## config.mk

```make
export PLATFORM = asap7
export DESIGN_NAME = pressure_calc
export DESIGN_NICKNAME = d
export VERILOG_FILES = /design/src/rtl/ideal_gas_pkg.sv /design/src/rtl/pressure_calc_divider.sv /design/src/rtl/pressure_calc.sv
export SDC_FILE = /design/constraint.sdc
export NUM_CORES = 1
export LEC_CHECK = 0
export CAP_MARGIN = 10
export CORE_MARGIN = 0.75
export CORE_UTILIZATION = 55
export CORNER = BC
export DETAILED_ROUTE_END_ITERATION = 12
export DONT_BUFFER_PORTS = 1
export PLACE_DENSITY_LB_ADDON = 0.1
export SLEW_MARGIN = 0
export SYNTH_ARGS = -nofsm -noshare
export SYNTH_HDL_FRONTEND = slang
export SYNTH_SLANG_ARGS = --single-unit
```

## constraint.sdc

```tcl
# times in ps, capacitances in fF
create_clock -name clk -period 485 [get_ports clk]
set_input_delay 145.5 -clock clk [delete_from_list [all_inputs] [get_ports clk]]
set_output_delay 145.5 -clock clk [all_outputs]
set_load 3 [all_outputs]
```

## src/rtl/ideal_gas_pkg.sv

```systemverilog
// Shared definitions for the ideal-gas display datapath: control FSM
// encodings, the default gas-constant scale and the legal operand range.
package ideal_gas_pkg;

  localparam int SCALE_SHIFT_DEF = 3;

  localparam int OPERAND_MIN = 1;
  localparam int OPERAND_MAX = 5;

  // One-hot encoding, same style as the existing control FSMs.
  typedef enum logic [3:0] {
    ST_IDLE = 4'b0001,
    ST_MUL  = 4'b0010,
    ST_DIV  = 4'b0100,
    ST_DONE = 4'b1000
  } calc_state_e;

endpackage

```

## src/rtl/pressure_calc_divider.sv

```systemverilog
// Iterative restoring divider, one quotient bit per cycle, MSB first.
// A zero divisor makes every trial subtraction succeed, so the quotient
// naturally comes out all ones.
module pressureDivider
  import ideal_gas_pkg::*;
#(
  parameter int NUM_W = 9
) (
  input  logic             clk,
  input  logic             Reset_n,
  input  logic             load,
  input  logic [NUM_W-1:0] numerator,
  input  logic [NUM_W-1:0] divisor,
  output logic [NUM_W-1:0] quotient,
  output logic             done
);

  localparam int CNT_W = $clog2(NUM_W + 1);

  logic [NUM_W-1:0] rem_q, rem_d;
  logic [NUM_W-1:0] quo_q, quo_d;
  logic [NUM_W-1:0] dvs_q, dvs_d;
  logic [CNT_W-1:0] cnt_q, cnt_d;
  logic [NUM_W:0]   trial;

  // Load operands, or run one shift/trial-subtract step while iterations remain.
  always_comb begin
    rem_d = rem_q;
    quo_d = quo_q;
    dvs_d = dvs_q;
    cnt_d = cnt_q;
    trial = {rem_q, quo_q[NUM_W-1]};
    if (load) begin
      rem_d = '0;
      quo_d = numerator;
      dvs_d = divisor;
      cnt_d = CNT_W'(NUM_W);
    end else if (cnt_q != '0) begin
      if (trial >= {1'b0, dvs_q}) begin
        rem_d = NUM_W'(trial - {1'b0, dvs_q});
        quo_d = {quo_q[NUM_W-2:0], 1'b1};
      end else begin
        rem_d = trial[NUM_W-1:0];
        quo_d = {quo_q[NUM_W-2:0], 1'b0};
      end
      cnt_d = cnt_q - 1'b1;
    end
  end

  // Divider state registers.
  always_ff @(posedge clk) begin
    if (!Reset_n) begin
      rem_q <= '0;
      quo_q <= '0;
      dvs_q <= '0;
      cnt_q <= '0;
    end else begin
      rem_q <= rem_d;
      quo_q <= quo_d;
      dvs_q <= dvs_d;
      cnt_q <= cnt_d;
    end
  end

  assign quotient = quo_q;
  // High in the cycle whose closing edge performs the final iteration, so
  // the controller can leave DIV on exactly that edge.
  assign done     = (cnt_q == CNT_W'(1));

endmodule

```

## src/rtl/pressure_calc.sv

```systemverilog
// Gas pressure readout: P = ((n*T) << SCALE_SHIFT) / V, saturated to the
// output width. Restarts automatically whenever an operand changes; changes
// that arrive mid-computation collapse into a single follow-up restart.
module pressure_calc
  import ideal_gas_pkg::*;
#(
  parameter int SCALE_SHIFT = SCALE_SHIFT_DEF,
  parameter int OP_W        = 3,
  parameter int P_W         = 8
) (
  input  logic            clk,
  input  logic            Reset_n,
  input  logic [OP_W-1:0] numMoles,
  input  logic [OP_W-1:0] temperature,
  input  logic [OP_W-1:0] volume,
  output logic [P_W-1:0]  pressure,
  output logic            pValid,
  output logic            busy
);

  localparam int NUM_W = 2 * OP_W + SCALE_SHIFT;

  calc_state_e state_q, state_d;

  logic [OP_W-1:0] n_s_q, n_s_d;
  logic [OP_W-1:0] t_s_q, t_s_d;
  logic [OP_W-1:0] v_s_q, v_s_d;
  logic            pending_q, pending_d;
  logic [P_W-1:0]  pressure_q, pressure_d;
  logic            p_valid_q, p_valid_d;

  logic              inputs_differ;
  logic [2*OP_W-1:0] product;
  logic [NUM_W-1:0]  numerator;
  logic [NUM_W-1:0]  divisor;
  logic [NUM_W-1:0]  quotient;
  logic [31:0]       quotient_ext;
  logic [P_W-1:0]    result_sat;
  logic              div_load;
  logic              div_done;

  // Operand comparison, numerator formation and output saturation.
  always_comb begin
    inputs_differ = (numMoles != n_s_q) || (temperature != t_s_q) ||
                    (volume != v_s_q);
    product       = {{OP_W{1'b0}}, n_s_q} * {{OP_W{1'b0}}, t_s_q};
    numerator     = {product, {SCALE_SHIFT{1'b0}}};
    divisor       = {{(NUM_W - OP_W){1'b0}}, v_s_q};
    quotient_ext  = 32'(quotient);
    if (v_s_q == '0) begin
      result_sat = {P_W{1'b1}};
    end else if (quotient_ext > 32'((2 ** P_W) - 1)) begin
      result_sat = {P_W{1'b1}};
    end else begin
      result_sat = P_W'(quotient);
    end
  end

  pressureDivider #(
    .NUM_W(NUM_W)
  ) u_divider (
    .clk      (clk),
    .Reset_n  (Reset_n),
    .load     (div_load),
    .numerator(numerator),
    .divisor  (divisor),
    .quotient (quotient),
    .done     (div_done)
  );

  // Next-state logic: shadow capture, restart flag and result publication.
  always_comb begin
    state_d    = state_q;
    n_s_d      = n_s_q;
    t_s_d      = t_s_q;
    v_s_d      = v_s_q;
    pending_d  = pending_q;
    pressure_d = pressure_q;
    p_valid_d  = 1'b0;
    div_load   = 1'b0;
    case (state_q)
      ST_IDLE: begin
        if (inputs_differ || pending_q) begin
          n_s_d     = numMoles;
          t_s_d     = temperature;
          v_s_d     = volume;
          pending_d = 1'b0;
          state_d   = ST_MUL;
        end
      end
      ST_MUL: begin
        div_load = 1'b1;
        state_d  = ST_DIV;
        if (inputs_differ) pending_d = 1'b1;
      end
      ST_DIV: begin
        if (div_done) state_d = ST_DONE;
        if (inputs_differ) pending_d = 1'b1;
      end
      ST_DONE: begin
        pressure_d = result_sat;
        p_valid_d  = 1'b1;
        state_d    = ST_IDLE;
        if (inputs_differ) pending_d = 1'b1;
      end
      default: begin
        state_d = ST_IDLE;
      end
    endcase
  end

  // State and output registers; reset leaves a restart pending.
  always_ff @(posedge clk) begin
    if (!Reset_n) begin
      state_q    <= ST_IDLE;
      n_s_q      <= '0;
      t_s_q      <= '0;
      v_s_q      <= '0;
      pending_q  <= 1'b1;
      pressure_q <= '0;
      p_valid_q  <= 1'b0;
    end else begin
      state_q    <= state_d;
      n_s_q      <= n_s_d;
      t_s_q      <= t_s_d;
      v_s_q      <= v_s_d;
      pending_q  <= pending_d;
      pressure_q <= pressure_d;
      p_valid_q  <= p_valid_d;
    end
  end

  assign pressure = pressure_q;
  assign pValid   = p_valid_q;
  assign busy     = (state_q != ST_IDLE);

endmodule

```

==> results of run 1 <==
tightest hold or removal path, delay by kind of cell (launching register included):
kind                   cells  cell delay, ps
flip-flops                 1              41
buffers and inverters      1               5
AO/OA/AOI/OAI              1              17
state kept, by name, indices dropped and copies added (netlist names):
signal	flops
pending_q	1
v_s_q	3
u_divider.dvs_q	3
pValid	1
pressure	8
state_q	4
n_s_q	3
t_s_q	3
u_divider.quotient	9
u_divider.cnt_q	4
u_divider.rem_q	9
logic make-up after synthesis:
group                    share of synthesized area
buffers and inverters                       0.0951
AND/OR/NAND/NOR                              0.231
flip-flops                                   0.370
adder cells (fa/ha/maj)                     0.0231
AO/OA/AOI/OAI                                0.225
XOR/XNOR                                    0.0559
per-stage QoR:
stage           util  instance area (um2)  worst slack, ps  hold slack, ps  cells
2_1_floorplan      -                 37.8              200            46.0    301
3_3_place_gp   0.567                 38.0              195            46.8    343
3_5_place_dp   0.567                 38.0              194            46.9    343
4_1_cts        0.584                 39.1              187            48.2    351
5_1_grt        0.584                 39.1              180            49.5    351
6_report       0.584                 39.1              187            47.3    351
cell type report:
type,instances,share of cell area
clock buffer,7,0.0265
clock inverter,1,0.00187
inverter,44,0.0504
multi-input combinational,191,0.518
sequential,48,0.358
tap,60,0.0448
where the power goes:
part	switching [mW]	leakage (nW)	total [mW]	internal, mW
sequential	0.0278	7.80	0.210	0.182
combinational	0.0714	16.2	0.155	0.0840
clock	0.0511	0.951	0.108	0.0569
total	0.150	25.0	0.474	0.323
per-layer routing:
metal / share of wire / routed length (um)
M7: 0 / 0
M6: 0 / 0
M5: 0.020 / 12
M4: 0.068 / 40
M3: 0.47 / 279
M2: 0.44 / 259
synthesized netlist by cell type (3+ instances only):
| master | n |
|---|---|
| DFFHQNx1 | 48 |
| INVx1 | 43 |
| NAND2x1 | 28 |
| OA21x2 | 21 |
| OA211x2 | 18 |
| AND2x2 | 16 |
| AO21x1 | 15 |
| NOR2x1 | 14 |
| AND3x1 | 12 |
| BUFx2 | 12 |
| OR2x2 | 9 |
| AO221x1 | 8 |
| AND4x1 | 6 |
| AO32x1 | 6 |
| XNOR2x2 | 6 |
| OR3x1 | 5 |
| XOR2x2 | 5 |
| BUFx6f | 4 |
| AND5x1 | 3 |
| FAx1 | 3 |
| OR4x1 | 3 |
worst paths after layout:
kind | to | cells after the start
min reg2reg | pressure[1] | 2
min | pressure[1] | 2
max | busy | 3
max reg2reg | u_divider.rem_q[5] | 8
==> metrics.md, run 1 <==
| Metric | Value |
|---|---|
| CTS root buf | BUFx2 |
| Gr busiest metal | M2 |
| Core Box Area | 66.9 um2 |
| Run status | completed |
| CP required | 340 ps |
| Clock latency on the worst-skew pair | 43 ps |
| Clock Pin Slew Worst Setup and Hold Paths | 35 ps |
| Starting density of the core | 0.566 |
| Full die area | 95.9 um2 |
| Fmax | 3360 MHz |
| M3 usage | 0.155 |
| GRT overflow | 0 |
| Top post-synthesis cells by area | DFFHQNx1 (37%), NAND2x1 (6.5%), OA21x2 (5.7%) |
| Syn_nets | 315 |
| Vias | 2401 |
| Tcrit/Tclk final | 0.614 |
| GR Util All Layers | 0.0789 |
| Vias in the first global route | 2208 |
| Setup violators final | 0 |
| Worst Hold Class | flop to flop |
| Hold_sp | u_divider.quotient[1] |
| CP Max Fanout | 7 |
| CTS resizes | 0 |
| Wire per inst | 1.68 um |
| DRC | 0 |
| Critical path's largest stage delay | 56 ps |
| Commonest non-fill, non-tap cell in the layout | DFFHQNx1 |
| Longest Clk Path Bufs | 2 |
| Overall Power | 474 uW |
| Synth Cell Area | 37.9 um2 |
| Largest net degree at the start of global routing | 29 |
| Dpl hpwl | 415 um |
| Critical path, cell by cell | AND3x1 > AND2x2 > INVx4 |
| Worst path bufs/invs | 1 |
| Reg2reg start | u_divider.dvs_q[0] |
| Max-Cap Viols | 0 |
| Worst-case vdd ir drop | 2.20 mV |
| DRT antenna net count | 0 |
| Final WL | 591 um |
| Die Y | 9.80 um |
| Mapped Cells | 301 |
| CTS Hold Bufs | 0 |
| Slowest CP cell | DFFHQNx1 |
| Num CTS Buffers | 5 |
| Pwr Density | 12100 nW/um2 |
| Chip width | 9.80 um |
| M4 Use GR | 0.0256 |
| N_diodes | 0 |
| CTS sink cnt | 48 |
| Share of cells above drive strength 1 | 0.302 |
| Register bit total from synthesis | 48 |
| Crit path DAT | 152 ps |
| Area of the multi-input gates | 20.3 um2 |
| Setup CP Type | flop to output pin |
| Startpoint types | flop |
| Accumulated negative setup slack | 0 ps |
| CP top delay family | flip-flops |
| Worst Tran Pin Value | 120 ps |
| Mean Syn Cell Area | 0.126 um2 |
| M2 usage | 0.181 |
| Minimum clock period | 298 ps |
| First-pass GRT wire length | 991 um |
| Share of the synthesized area in the top cell type | 0.370 |
| # port buffers | 0 |
| Ys Warns | 1 |
| DR iter-0 viols | 65 |
| Row count | 30 |
| Commonest cells after routing, fill and taps aside | DFFHQNx1 (48), INVx1 (43), NAND2x1 (28) |
| Routed vias/inst | 6.84 |
| FF/Latch Area | 14.0 um2 |
| Pleak | 25.0 nW |
| Routability Congestion | 0.528 |
| Critical path origin | state_q[3] |
| RSZ-0062 raised after global routing | false |
| Area leader, netlist | DFFHQNx1 |
| Netlist cell types | 31 |
| Slew Limit Fails | 0 |
| Clk_skew | 4.46 ps |
| Fin nets | 304 |
| Endpoints failing hold | 0 |
| R2R setup slack | 246 ps |
| Filler cells | 375 |
| TritonCTS clock tree | done |
| H-tree levels | 2 |
| Max-slew headroom | 0.625 |
| Sequential area share after synthesis | 0.370 |
| Most used DFF post-synth | DFFHQNx1 |
| P&R area growth vs syn | 3.23% |
| I/O pin total | 21 |
| Setup bufs post-CTS | 0 |
| Synth async-reset ratio | 0 |
| Number of detailed-route iterations in the first pass | 2 |
| Setup crit end kind | output pin |
(Power assumes the default switching activity.)
==> run 2, diff against run 1 <==
==> constraint.sdc (replaced) <==
# times in ps, capacitances in fF
create_clock -name clk -period 270 [get_ports clk]
set_input_delay 81 -clock clk [delete_from_list [all_inputs] [get_ports clk]]
set_output_delay 81 -clock clk [all_outputs]
set_load 3 [all_outputs]
==> run 2 against run 1 <==
Routed wire length decreased by 2.4%. Die area is the same. Critical path depth is 5 higher. Clock power grew 23%. Design area shrank 0.93%. Clock skew decreased by 0.30 ps. Worst setup slack worse by 150 ps. Global-route usage fell by 0.33 points. First-iteration DRC count shrank 42%. Final cell count up 0.28%. Largest power group unchanged.
==> metrics.md, run 2 (synthesis gave the netlist of run 1 again) <==
| Metric | Value |
|---|---|
| FF/Latch Area | 14.0 um2 |
| Worst Hold Class | primary input to flop |
| Pwr Density | 20400 nW/um2 |
| Setup crit end kind | flop |
| Wire per inst | 1.64 um |
| Core Box Area | 66.9 um2 |
| Clk_skew | 4.17 ps |
| Vias in the first global route | 2168 |
| Run status | completed |
| Clock Pin Slew Worst Setup and Hold Paths | 34 ps |
| CTS sink cnt | 48 |
| Pint | 520 uW |
| Sequential power share | 0.478 |
| Slew Limit Fails | 0 |
| Critical path's largest stage delay | 49 ps |
| Dpl hpwl | 416 um |
| Slowest CP cell | DFFHQNx1 |
| Clock power share | 0.168 |
| Starting density of the core | 0.566 |
| Sw frac | 0.343 |
| Vias | 2344 |
| CP Max Fanout | 9 |
| Share of cells above drive strength 1 | 0.305 |
| I/O pin total | 21 |
| DRT antenna net count | 0 |
| Endpoints failing hold | 0 |
| N_diodes | 0 |
| Fin nets | 305 |
| Tcrit/Tclk final | 0.880 |
| Worst path bufs/invs | 1 |
| CTS root buf | BUFx2 |
| Area of the multi-input gates | 20.3 um2 |
| Longest Clk Path Bufs | 2 |
| Commonest non-fill, non-tap cell in the layout | DFFHQNx1 |
| TritonCTS clock tree | done |
| Number of detailed-route iterations in the first pass | 4 |
| GR Util All Layers | 0.0756 |
| Max-slew headroom | 0.714 |
| First-pass GRT wire length | 950 um |
| Routability Congestion | 0.536 |
| Startpoint types | flop |
| DRC | 0 |
| Worst-case vdd ir drop | 4.33 mV |
| Num CTS Buffers | 5 |
| RSZ-0062 raised after global routing | false |
| GRT overflow | 0 |
| CTS Hold Bufs | 0 |
| P&R area growth vs syn | 2.27% |
| Pleak | 24.6 nW |
| Commonest cells after routing, fill and taps aside | DFFHQNx1 (48), INVx1 (43), NAND2x1 (28) |
| Setup bufs post-CTS | 0 |
| DR iter-0 viols | 38 |
| Chip width | 9.80 um |
| # port buffers | 0 |
| Accumulated negative setup slack | 0 ps |
| Max-Cap Viols | 0 |
| Full die area | 95.9 um2 |
| Final WL | 577 um |
| Clock latency on the worst-skew pair | 42 ps |
| Setup violators final | 0 |
| Minimum clock period | 238 ps |
| Routed vias/inst | 6.66 |
| Worst Tran Pin Value | 91.4 ps |
| Fmax | 4210 MHz |
| Setup CP Type | flop to flop |
| Logic pwr share | 0.354 |
| CP required | 303 ps |
| Switching Power | 271 uW |
| Cell area after layout | 38.7 um2 |
| CP top delay family | simple AND/OR/NAND/NOR gates |
| Overall Power | 791 uW |
| Row count | 30 |
| Filler cells | 365 |
| Crit path DAT | 270 ps |
| Die Y | 9.80 um |
| CTS resizes | 0 |
| Placed Area | 38.1 um2 |
| Largest net degree at the start of global routing | 29 |
| Critical path, cell by cell | INVx1 > AND2x2 > FAx1 > NOR2x1 > AO22x1 > NAND2x1 > AND3x1 > AO32x1 |
| H-tree levels | 2 |
==> run 2: cell count changes in the layout (fill, tap and decap cells not counted) <==
| cell | previous run | this run |
|---|---|---|
| BUFx3 | 0 | 1 |
| BUFx24 | 1 | 0 |
| INVx5 | 0 | 1 |
| BUFx4f | 0 | 1 |
| BUFx12 | 1 | 0 |
==> run 2: final cells by class <==
| type | count | area share |
|---|---|---|
| clock inverter | 2 | 0.00452 |
| clock buffer | 6 | 0.0124 |
| inverter | 44 | 0.0508 |
| sequential | 48 | 0.362 |
| timing repair buffer | 1 | 0.00226 |
| multi-input combinational | 191 | 0.523 |
| tap | 60 | 0.0452 |
==> run 2: metrics by stage <==
step / cells / hold slack [ps] / worst slack, ps / utilization
after floorplan: 301 / 46.0 / 46.7 / -
after global placement: 344 / 46.8 / 38.9 / 0.569
after detailed placement: 344 / 47.2 / 34.4 / 0.569
after CTS: 352 / 31.7 / 32.9 / 0.578
after global routing: 352 / 33.1 / 23.2 / 0.578
final: 352 / 36.4 / 32.3 / 0.578
==> run 2: worst paths after layout <==
path,start,to,slack [ps],cells past startpoint
worst min-delay path,Reset_n,pending_q,36,1
worst max register to register,u_divider.dvs_q[0],u_divider.rem_q[5],32,8
worst max-delay path,u_divider.dvs_q[0],u_divider.rem_q[5],32,8
worst min register to register,u_divider.quotient[1],pressure[1],47,2
==> run 2: routing by layer <==
metal / vias to the layer above / share of wire / routed length, um / GRT usage
M4: 10 / 0.059 / 34 / 0.0252
M1: 984 / - / - / -
M6: 0 / 0 / 0 / 0
M5: 0 / 0.017 / 10 / 0.0193
M2: 1281 / 0.45 / 260 / 0.171
M3: 69 / 0.47 / 271 / 0.152
M7: - / 0 / 0 / 0
==> run 2: power groups by stage <==
| stage | Combinational, mW | Clock, mW | Sequential (mW) |
|---|---|---|---|
| 2_1_floorplan | 0.293 | 0 | 0.373 |
| 5_1_grt | 0.295 | 0.141 | 0.382 |
| 3_3_place_gp | 0.278 | 0 | 0.389 |
| 4_1_cts | 0.281 | 0.135 | 0.378 |
| 6_report | 0.280 | 0.133 | 0.378 |
| 3_5_place_dp | 0.279 | 0 | 0.389 |
